**src/rtl/tdc_multi_core.sv**
```systemverilog
// Multi-channel TDC: shared START, NUM_CH STOPs, coarse count on clk plus a per-channel delay-line fine code.
// Results drain in channel order on a valid/ready stream whose outputs are registered and held while stalled.
module tdc_multi_core #(
    parameter int NUM_CH      = 4,
    parameter int COARSE_W    = 28,
    parameter int FINE_W      = 6,
    parameter int SYNC_STAGES = 3,
    localparam int CH_W       = (NUM_CH > 1) ? $clog2(NUM_CH) : 1
) (
    input  logic                       clk,
    input  logic                       rst,
    input  logic                       start_in,
    input  logic [NUM_CH-1:0]          stop_in,
    input  logic                       arm,
    input  logic                       continuous,
    input  logic [COARSE_W-1:0]        timeout_cycles,
    input  logic [NUM_CH*FINE_W-1:0]   fine_code,
    output logic [NUM_CH-1:0]          sample,
    output logic                       res_valid,
    input  logic                       res_ready,
    output logic [COARSE_W+FINE_W-1:0] res_data,
    output logic [CH_W-1:0]            res_ch,
    output logic                       res_timeout,
    output logic                       busy,
    output logic [2:0]                 state_out
);
    typedef enum logic [2:0] {
        IDLE      = 3'd0,
        ARMED     = 3'd1,
        MEASURING = 3'd2,
        SETTLE    = 3'd3,
        DRAIN     = 3'd4
    } state_t;

    state_t                     state_q;
    logic [SYNC_STAGES-1:0]     start_sync_q;
    logic                       start_prev_q;
    logic [NUM_CH-1:0]          stop_sync_q [SYNC_STAGES];
    logic [NUM_CH-1:0]          stop_prev_q;
    logic [COARSE_W-1:0]        cnt_q;
    logic [COARSE_W-1:0]        tmo_q;
    logic [NUM_CH-1:0]          hit_q;
    logic [NUM_CH-1:0]          sample_q;
    logic [COARSE_W-1:0]        coarse_q [NUM_CH];
    logic [FINE_W-1:0]          fine_q [NUM_CH];
    logic [CH_W-1:0]            idx_q;
    logic                       res_valid_q;
    logic [COARSE_W+FINE_W-1:0] res_data_q;
    logic [CH_W-1:0]            res_ch_q;
    logic                       res_timeout_q;

    logic                       start_rise;
    logic [NUM_CH-1:0]          stop_rise;
    logic [NUM_CH-1:0]          new_hit;
    logic [NUM_CH-1:0]          hit_d;
    logic                       last_idx;
    logic [CH_W-1:0]            sel_idx;
    logic [COARSE_W+FINE_W-1:0] sel_data;
    logic                       sel_timeout;

    always_comb begin
        start_rise  = start_sync_q[SYNC_STAGES-1] & ~start_prev_q;
        stop_rise   = stop_sync_q[SYNC_STAGES-1] & ~stop_prev_q;
        new_hit     = (state_q == MEASURING) ? (stop_rise & ~hit_q) : '0;
        hit_d       = hit_q | new_hit;
        last_idx    = (idx_q == CH_W'(NUM_CH - 1));
        // Once a result is showing, prepare the next one so a transfer is followed without a bubble.
        sel_idx     = (res_valid_q && !last_idx) ? idx_q + 1'b1 : idx_q;
        sel_data    = {tmo_q, {FINE_W{1'b0}}};
        sel_timeout = 1'b1;
        for (int j = 0; j < NUM_CH; j++) begin
            if (sel_idx == CH_W'(j) && hit_q[j]) begin
                sel_data    = {coarse_q[j], fine_q[j]};
                sel_timeout = 1'b0;
            end
        end
    end

    assign sample      = new_hit;
    assign res_valid   = res_valid_q;
    assign res_data    = res_data_q;
    assign res_ch      = res_ch_q;
    assign res_timeout = res_timeout_q;
    assign busy        = (state_q != IDLE);
    assign state_out   = state_q;

    always_ff @(posedge clk) begin
        if (rst) begin
            state_q       <= IDLE;
            start_sync_q  <= '0;
            start_prev_q  <= 1'b0;
            for (int s = 0; s < SYNC_STAGES; s++) stop_sync_q[s] <= '0;
            stop_prev_q   <= '0;
            cnt_q         <= '0;
            tmo_q         <= '0;
            hit_q         <= '0;
            sample_q      <= '0;
            for (int i = 0; i < NUM_CH; i++) begin
                coarse_q[i] <= '0;
                fine_q[i]   <= '0;
            end
            idx_q         <= '0;
            res_valid_q   <= 1'b0;
            res_data_q    <= '0;
            res_ch_q      <= '0;
            res_timeout_q <= 1'b0;
        end else begin
            start_sync_q <= {start_sync_q[SYNC_STAGES-2:0], start_in};
            start_prev_q <= start_sync_q[SYNC_STAGES-1];
            stop_sync_q[0] <= stop_in;
            for (int s = 1; s < SYNC_STAGES; s++) stop_sync_q[s] <= stop_sync_q[s-1];
            stop_prev_q  <= stop_sync_q[SYNC_STAGES-1];

            // Delay-line code is valid exactly one cycle after its sample strobe.
            sample_q <= new_hit;
            for (int i = 0; i < NUM_CH; i++) begin
                if (sample_q[i]) fine_q[i] <= fine_code[i*FINE_W +: FINE_W];
            end

            case (state_q)
                IDLE: begin
                    if (arm) state_q <= ARMED;
                end
                ARMED: begin
                    hit_q <= '0;
                    if (start_rise) begin
                        cnt_q   <= {{(COARSE_W-1){1'b0}}, 1'b1};
                        tmo_q   <= (timeout_cycles == '0) ? '1 : timeout_cycles;
                        state_q <= MEASURING;
                    end
                end
                MEASURING: begin
                    hit_q <= hit_d;
                    for (int i = 0; i < NUM_CH; i++) begin
                        if (new_hit[i]) coarse_q[i] <= cnt_q;
                    end
                    if ((&hit_d) || (cnt_q == tmo_q)) begin
                        state_q <= SETTLE;
                    end else begin
                        cnt_q <= cnt_q + 1'b1;
                    end
                end
                SETTLE: begin
                    idx_q       <= '0;
                    res_valid_q <= 1'b0;
                    state_q     <= DRAIN;
                end
                DRAIN: begin
                    if (!res_valid_q) begin
                        res_valid_q   <= 1'b1;
                        res_data_q    <= sel_data;
                        res_ch_q      <= sel_idx;
                        res_timeout_q <= sel_timeout;
                    end else if (res_ready) begin
                        if (last_idx) begin
                            res_valid_q <= 1'b0;
                            if (continuous) state_q <= ARMED;
                            else            state_q <= IDLE;
                        end else begin
                            idx_q         <= sel_idx;
                            res_data_q    <= sel_data;
                            res_ch_q      <= sel_idx;
                            res_timeout_q <= sel_timeout;
                        end
                    end
                end
                default: state_q <= IDLE;
            endcase
        end
    end
endmodule
```
**config.mk**
```make
export PLATFORM = asap7
export DESIGN_NAME = tdc_multi_core
export DESIGN_NICKNAME = d
export VERILOG_FILES = /design/src/rtl/tdc_multi_core.sv
export SDC_FILE = /design/constraint.sdc
export NUM_CORES = 1
export LEC_CHECK = 0
export BUFFER_PORTS_ARGS = -buffer_cell BUFx2_ASAP7_75t_R
export CORE_MARGIN = 1.5
export CORE_UTILIZATION = 59
export CORNER = TC
export CTS_BUF_LIST = BUFx4_ASAP7_75t_R BUFx8_ASAP7_75t_R
export CTS_CLUSTER_DIAMETER = 30
export CTS_CLUSTER_SIZE = 10
export DETAILED_ROUTE_END_ITERATION = 12
export PLACE_DENSITY = 0.85
export SETUP_SLACK_MARGIN = 20.0
export SLEW_MARGIN = 20
export SYNTH_ARGS = -nofsm -noshare
export SYNTH_HDL_FRONTEND = slang
export SYNTH_SLANG_ARGS = --single-unit
```
**constraint.sdc**
```tcl
# times in ps, capacitances in fF
create_clock -name clk -period 1030 [get_ports clk]
set_clock_uncertainty 10 [all_clocks]
set_input_delay 206 -clock clk [delete_from_list [all_inputs] [get_ports clk]]
set_output_delay 206 -clock clk [all_outputs]
set_load 1 [all_outputs]
```
## Word-level counts from Yosys, hierarchy flattened

Memory sizes are Yosys's and may differ from the RTL's.
Index checks and enable logic that the tools add are counted.
Widths: inputs -> output; s select.

| storage, ports and cells | value |
|---|---|
| logic and storage cells | 154 |
| flip-flop bits (word level) | 115 |
| RAM bits | 148 |
| output and inout bits | 46 |
| bits of input ports | 62 |
| memories kept | 3 |

| cells by class | value |
|---|---|
| muxes and demuxes | 80 |
| reduce and logical (&&, ||, !) cells | 19 |
| bitwise operators | 18 |
| eq/ne operators | 19 |
| $add $sub $neg | 2 |

Memory list:

| name | words | width | rd ports | clocked after memory_dff | wr ports | RTL line | RTL |
|---|---|---|---|---|---|---|---|
| coarse_q | 4 | 28 | 4 | 0 | 4 | 44 | `logic [COARSE_W-1:0] coarse_q [NUM_CH];` |
| fine_q | 4 | 6 | 4 | 0 | 4 | 45 | `logic [FINE_W-1:0] fine_q [NUM_CH];` |
| stop_sync_q | 3 | 4 | 3 | 0 | 3 | 38 | `logic [NUM_CH-1:0] stop_sync_q [SYNC_STAGES];` |

Operators with widths:

| cell | number |
|---|---|
| $mux 34 | 7 |
| $mux 28 | 7 |
| $pmux 28 s2 | 1 |
| $mux 1 | 42 |
| $add 28x1->28 const B | 1 |
| $eq 28x28->1 | 1 |
| $logic_not 28->1 | 1 |
| $mux 6 | 4 |
| $mux 3 | 6 |
| $ne 2x2->1 const B | 9 |
| $mux 4 | 4 |
| $pmux 3 s5 | 1 |
| $or 1x1->1 | 11 |
| $mux 2 | 5 |
| $and 4x4->4 | 2 |
| $not 4->4 | 2 |
| $pmux 4 s2 | 1 |
| $reduce_and 4->1 | 2 |
| $eq 2x2->1 const B | 3 |
| $eq 3x2->1 const B | 2 |
| $reduce_and 3->1 | 2 |
| $reduce_and 6->1 | 1 |
| $logic_and 1x1->1 | 5 |
| $or 4x4->4 | 1 |
| other kinds (16) | 17 |

## Longest topological paths before layout

Gate-level depths: netlist of the first run.

| logic depth | value |
|---|---|
| word-level depth | 13 |
| mapped depth | 10 |
| gate-level depth less buffers | 7 |

## Worst setup path before layout of the first run

Ideal clock, no wire load.

| timing path | value |
|---|---|
| path type | input to register |
| from | input timeout_cycles[16] |
| to | register tmo_q[21] |
| data arrival time | 455.0 ps |
| path buffers | 2 |
| stages | 8 |
| setup slack | 546.8 ps |
| path through | OR4x1 -> OR5x1 -> OR5x1 -> OA21x2 -> BUFx2 -> BUFx2 -> AO221x1 -> INVx1 |

| between the ends | value |
|---|---|
| longest elaborated chain between the ends | 2 |

RTL lines:

| item | RTL line | RTL |
|---|---|---|
| start, declared | 16 | `input logic [COARSE_W-1:0] timeout_cycles,` |
| $logic_not 28->1 | 128 | `tmo_q <= (timeout_cycles == '0) ? '1 : timeout_cycles;` |
| $mux 28 | 128 |  |
| end signal, assigned | 128 |  |
| end, declared | 41 | `logic [COARSE_W-1:0] tmo_q;` |

Every way passes these cells.
A chain may end at the register's enable or synchronous reset.

## Worst setup path in the final report of the first run

| timing path | value |
|---|---|
| from | register hit_q[0] |
| to | output sample[0] |

| between the ends | value |
|---|---|
| longest elaborated chain between the ends | 3 |

RTL lines:

| item | RTL line | RTL |
|---|---|---|
| start, declared | 42 | `logic [NUM_CH-1:0] hit_q;` |
| start signal, assigned | 133 | `hit_q <= hit_d;` |
| $not 4->4 | 64 | `new_hit = (state_q == MEASURING) ? (stop_rise & ~hit_q) : '0;` |
| $and 4x4->4 | 64 |  |
| $mux 4 | 64 |  |
| end, declared | 18 | `output logic [NUM_CH-1:0] sample,` |

Every way passes these cells.

==> run summary, run 1 <==
Die W = 20.5 µm
DR pass1 iterations = 5
Critical path origin = hit_q[0]
Fin crit period = 730 ps
First-pass GRT wire length = 5.49 mm
Pre-CTS setup slack = 371 ps
Clock Sinks = 263
Switching Fraction = 22.1%
Starting Density = 59.6%
Final Hold Vio Count = 0
Crit path capture type = output pin
DIE AREA = 418 µm²
Std cell rows = 64
Net Sw Power = 0.121 mW
GRT Overall Usage = 9.93%
Die Y = 20.5 µm
Top-level I/O count = 108
Ant. Diodes = 0
Max clock buf depth = 3
Delay-heaviest family, CP = buffers and inverters
Post-CTS Resized = 0
Post-DP HPWL = 2.49 mm
Post-synthesis sequential area ratio = 42.7%
Worst path required time = 814 ps
Crit-path slowest cell = OR2x2
Cts hold-fix bufs = 0
Setup TNS = 0 ps
PortBufs = 107
Reg clk slew, reported paths = 16 ps
DP Area = 183 µm²
Worst path arrival time = 514 ps
Detailed Route Iter0 Violations = 559
Core region area = 301 µm²
Yosys Warn Count = 2
Type of origin of the critical path = flip-flop
Min Hold Slack = 36.9 ps
F_max = 1.37 GHz
Total Wirelength = 3.54 mm
Fin. max-slew vios = 0
Layout overhead on the synthesized area = 4.90%
Critical Path Most Common Cell = INVx1
Design area = 189 µm²
Worst hold path class = reg -> reg
Grt ovf = 0
Vias = 12600
Syn Nets = 1417
CP Max Fanout = 51
Worst-margin pin slew = 252 ps
Clock power frac = 35.6%
Type of the worst setup path = reg -> out
Root buf cell = BUFx4
CTS Buf Count = 30
Min-delay src = start_sync_q[1]
H-Tree Depth = 1
Unrepaired setup endpoints after global routing = no
Final Worst Setup Slack = 300 ps
Post-Synthesis Cells = 1355
Ys flop type = DFFHQNx1
Critical Path, Cell by Cell = INVx1 -> OR2x2 -> INVx1 -> BUFx2
Max IR drop VDD = 859 µV
Largest net degree at the start of global routing = 93
Vias in the first global route = 10600
Logic pwr share = 6.8%
Buf/Inv on CP = 3
Rel. slew slack = 21.4%
Final Wtd Congestion = 0.562
Post-synth ARST share = 0%
Post-Syn Area = 180 µm²
CTS tree = built
Pwr Density = 2890 nW/µm²
Internal = 0.425 mW
Setup-failing EPs final = 0
Critical path's largest stage delay = 132 ps
Period utilisation layout = 70.8%
#FFs+latches synth = 263
Yosys cell types = 37
Layout cell share with drive strength beyond 1 = 34.9%
Post-CTS Setup Inserts = 0
Status = complete, no violations
Synthesized area per cell = 0.133 µm²
Clock latency at the later pin of the worst-skew pair = 101 ps
Power share of the sequential group = 57.5%
Maximum Capacitance Violations = 0
Remaining antenna violation count after routing = 0
Final core occ = 62.6%
DR WL/cell = 2.34 µm
Vias per Instance = 8.34
Worst r2r src = res_valid
# DRC = 0
Lkg Pwr = 186 nW
Layout fillers = 1542
Layout Nets = 1444
[logic make-up after synthesis]
group           share of synthesized area [%]
compound gates                           27.7
simple gates                             18.0
buf+inv                                  8.97
flops                                    42.7
xor+xnor                                 2.59
[state kept, by name, summed over array words and instances, names as in the netlist]
register,flops
hit_q,4
start_sync_q,3
stop_prev_q,4
res_timeout,1
stop_sync_q,12
cnt_q,28
idx_q,2
coarse_q,112
sample_q,4
res_valid,1
fine_q,24
start_prev_q,1
res_data,34
res_ch,2
state_out,3
tmo_q,28
[cell usage after synthesis, types with 2 or more instances]
library cell	count	area (µm²)
BUFx2	114	8.31
AND2x2	13	1.14
NOR3x1	2	0.321
OR3x2	2	0.204
AO221x1	28	4.08
OR4x2	2	0.233
AND3x1	9	0.787
NAND2x1	164	14.3
BUFx3	3	0.262
OR2x2	33	2.89
BUFx6f	3	0.437
AO22x1	2	0.262
OA21x2	37	3.78
DFFHQNx1	263	76.7
BUFx5	3	0.350
AO21x1	81	7.09
AOI21x1	9	1.05
OR3x1	30	2.62
AND4x1	27	2.76
OAI22x1	2	0.292
AOI211x1	7	1.22
AOI221x1	4	0.816
OR4x1	30	3.06
OA211x2	205	23.9
INVx1	152	6.65
XOR2x2	28	4.49
OAI21x1	48	5.60
OR5x1	13	1.52
AOI22x1	3	0.437
OR2x4	3	0.350
OA222x2	6	1.05
NOR2x1	24	2.10
[worst paths after layout]
path | end | slack (ps) | cells past startpoint
setup / recovery | sample[0] | 300 | 4
hold / removal | start_sync_q[2] | 37 | 1
setup reg to reg | res_data[17] | 539 | 7
hold reg to reg | start_sync_q[2] | 37 | 1
[per-stage QoR]
stage	power, mW	instances
floorplan	0.353	1355
global placement	0.361	1472
detailed placement	0.361	1474
CTS	0.546	1506
global route	0.556	1510
finish	0.546	1510
[power by group through the flow]
stage | clock [mW] | combinational (mW) | sequential [mW]
6_report | 0.194 | 0.0373 | 0.314
5_1_grt | 0.204 | 0.0392 | 0.314
4_1_cts | 0.195 | 0.0373 | 0.314
3_5_place_dp | 0 | 0.0372 | 0.324
3_3_place_gp | 0 | 0.0369 | 0.324
2_1_floorplan | 0 | 0.0308 | 0.322
[area by class of cell]
type / instances / area, µm² / share of cell area, %
multi-input cells: 816 / 86.9 / 46.1
flip-flops and latches: 263 / 76.7 / 40.7
repair buffers: 119 / 9.20 / 4.88
inverters: 152 / 6.68 / 3.54
clock buffers: 31 / 5.21 / 2.76
well taps: 128 / 3.73 / 1.98
clock inverters: 1 / 0.117 / 0.0619
[metal layers]
metal  global-route usage (%)  wire length [µm]
M7                          0                 0
M6                          0                 0
M5                       2.03               114
M4                       2.69               462
M3                       17.5              1530
M2                       26.6              1430
[cells in the final DEF (no fill, tap or decap), types with 2 or more instances in the layout]
cell type  netlist  final
AND4x1          27     27
BUFx8            0     28
AO221x1         28     28
OR4x2            2      2
OR3x2            2      2
OR2x4            3      3
AND2x2          13     13
AO22x1           2      2
OR5x1           13     13
AOI211x1         7      7
OAI22x1          2      2
OR2x2           33     33
OAI21x1         48     48
OA21x2          37     37
AOI221x1         4      4
AO21x1          81     81
INVx1          152    151
BUFx6f           3      6
XOR2x2          28     28
NOR2x1          24     24
AOI21x1          9      9
NAND2x1        164    164
OA211x2        205    205
NOR3x1           2      2
OA222x2          6      6
AND3x1           9      9
BUFx3            3      6
OR4x1           30     30
AOI22x1          3      3
OR3x1           30     30
DFFHQNx1       263    263
BUFx4            0      3
BUFx2          114    107
Note: power is estimated with default switching activity, not from simulation.
==> run 2, diff against run 1 <==
- ABC_AREA: not set -> 1
- CORE_UTILIZATION: 59 -> 56
- clock period: 1030 -> 600 ps (I/O delays scaled with it)
==> run summary, run 2 <==
Rel. slew slack = 27.9% (+6.6 points)
Top post-synthesis cells by area = DFFHQNx1, AO22x1, AOI21x1
Worst path arrival time = 313 ps (-200 ps)
DR pass1 iterations = 4 (-1)
Setup TNS = 0 ps (unchanged)
Vias = 13100 (+4.1%)
Area leader, netlist = DFFHQNx1
Max clock buf depth = 3 (unchanged)
Placed cell count = 1692 (+15%)
Worst path required time = 470 ps (-344 ps)
CP Max Fanout = 10 (-80%)
Yosys top cell area share = 38.3% (-4.3 points)
Status = complete, no violations
Die Y = 21.9 µm (+7.1%)
H-Tree Depth = 1 (unchanged)
Max IR drop VDD = 1650 µV (+92%)
Post-Synthesis Cells = 1526 (+13%)
Min Hold Slack = 29.3 ps (-7.65 ps)
DP Area = 206 µm² (+13%)
Reg clk slew, reported paths = 16 ps (about the same)
Critical path origin = state_out[2]
GRT Overall Usage = 9.75% (-0.18 points)
DR WL/cell = 2.28 µm (-2.7%)
Post-synthesis sequential area ratio = 38.3% (-4.3 points)
Starting Density = 57.0% (-2.7 points)
Layout overhead on the synthesized area = 5.72%
F_max = 2.26 GHz
Largest net degree at the start of global routing = 94 (+1.1%)
Pwr Density = 5280 nW/µm² (+83%)
Clock Sinks = 263 (unchanged)
Most flop-heavy register = coarse_q
Min-delay src = fine_code[3]
Layout Nets = 1648 (+14%)
Core region area = 351 µm² (+16%)
Worst r2r src = res_valid
Critical Path, Cell by Cell = NAND3x2 -> NOR2x1 -> BUFx2
Ant. Diodes = 0 (unchanged)
Total Wirelength = 3.93 mm (+11%)
Post-synth top cells = DFFHQNx1, INVx1, AO22x1, NOR2x1, AOI21x1
Post-CTS Setup Inserts = 0 (unchanged)
Period utilisation layout = 73.9%
Clock latency at the later pin of the worst-skew pair = 102 ps (about the same)
Ys flop type = DFFHQNx1
Die W = 21.9 µm (+7.1%)
Yosys Warn Count = 2 (unchanged)
Most frequent cells in the layout = DFFHQNx1, INVx1, NOR2x1, AO22x1, AOI21x1
Root buf cell = BUFx4
Unrepaired setup endpoints after global routing = no
Max reg flops = 112 (unchanged)
Most common cell after layout, fill and taps aside = DFFHQNx1
Top-level I/O count = 108 (unchanged)
Final Instance Count excl. Fillers = 1724 (+14%)
Crit-path slowest cell = DFFHQNx1
Post-DP HPWL = 2.89 mm (+16%)
Vias per Instance = 7.60 (-8.9%)
Worst-margin pin slew = 231 ps (-21.0 ps)
Maximum Capacitance Violations = 0 (unchanged)
Fin. max-slew vios = 0 (unchanged)
Delay-heaviest family, CP = simple AND/OR/NAND/NOR gates
Buf/Inv on CP = 1 (-2)
Grt ovf = 0 (unchanged)
Post-synth ARST share = 0% (unchanged)
Remaining antenna violation count after routing = 0 (unchanged)
Std cell rows = 69 (+7.8%)
FF-to-FF setup slack = 166 ps (-373 ps)
Design area = 211 µm² (+12%)
Final Hold Vio Count = 0 (unchanged)
Lkg Pwr = 196 nW (+5.5%)
Critical path's largest stage delay = 83 ps (-49 ps)
Type of the worst setup path = reg -> out
Type of origin of the critical path = flip-flop
Final Wtd Congestion = 0.567 (+0.94%)
Yosys cell types = 33 (-11%)
Syn Nets = 1588 (+12%)
#FFs+latches synth = 263 (unchanged)
Layout cell share with drive strength beyond 1 = 18.5% (-16 points)
Setup-failing EPs final = 0 (unchanged)
Fin crit period = 443 ps
Synthesized area per cell = 0.131 µm² (-1.2%)
# DRC = 0 (unchanged)
First-pass GRT wire length = 6.23 mm (+13%)
Detailed Route Iter0 Violations = 223 (-60%)
Post-Syn Area = 200 µm² (+11%)
CTS Buf Count = 30 (unchanged)
Worst hold path class = in -> reg
Vias in the first global route = 12200 (+15%)
PortBufs = 107 (unchanged)
Most frequent cell after synthesis = DFFHQNx1
Final core occ = 60.2% (-2.3 points)
DIE AREA = 479 µm² (+15%)
CTS tree = built
Cts hold-fix bufs = 0 (unchanged)
Crit path capture type = output pin
Post-CTS Resized = 0 (unchanged)
run 2: stage by stage:
step,setup slack (ps),total power [mW]
3_3_place_gp,127,0.795
6_report,157,1.12
4_1_cts,154,1.12
3_5_place_dp,126,0.800
2_1_floorplan,259,0.758
5_1_grt,142,1.15
run 2: worst register-to-register path, delay by kind of cell, from the launching register on:
kind / cells / stage delay [ps]
and+or+nand+nor: 3 / 142
buffers and inverters: 2 / 112
AOI/OAI and AO/OA: 3 / 85
DFF: 1 / 71
run 2: power by group:
part | leakage (nW) | internal [mW] | switching, mW
clock network | 7.20 | 0.167 | 0.168
logic | 131 | 0.0812 | 0.121
registers | 57.6 | 0.560 | 0.0203
total | 196 | 0.808 | 0.309
run 2: final timing paths:
check,depth (start not counted),endpoint
setup / recovery,3,sample[3]
setup reg to reg,8,res_data[24]
hold reg to reg,1,stop_sync_q[0][6]
hold / removal,2,fine_q[0][3]
run 2: logic make-up (layout without fill, tap and decap cells):
family                 after synthesis  in the layout  share of synthesized area [%]
AND/OR/NAND/NOR                    370            370                           18.3
buffers and inverters              349            409                           9.51
AO/OA/AOI/OAI                      484            484                           29.1
XOR/XNOR                            60             60                           4.81
flip-flops                         263            263                           38.3
run 2: area by class of cell:
type | instances | area (µm²)
well taps | 138 | 4.02
repair buffers | 124 | 9.90
clock inverters | 1 | 0.117
multi-input cells | 914 | 104
fillers | 1727 | 140
clock buffers | 31 | 5.21
flip-flops and latches | 263 | 76.7
inverters | 253 | 11.2
run 2: routing by layer:
layer | vias up | wire length, µm | GRT usage, % | part of all wire (%)
M4 | 109 | 365 | 1.81 | 9.3
M3 | 721 | 1860 | 19.3 | 47
M6 | 0 | 0 | 0 | 0
M2 | 7156 | 1600 | 24.5 | 41
M1 | 5117 | - | - | -
M7 | - | 0 | 0 | 0
M5 | 0 | 113 | 1.75 | 2.9
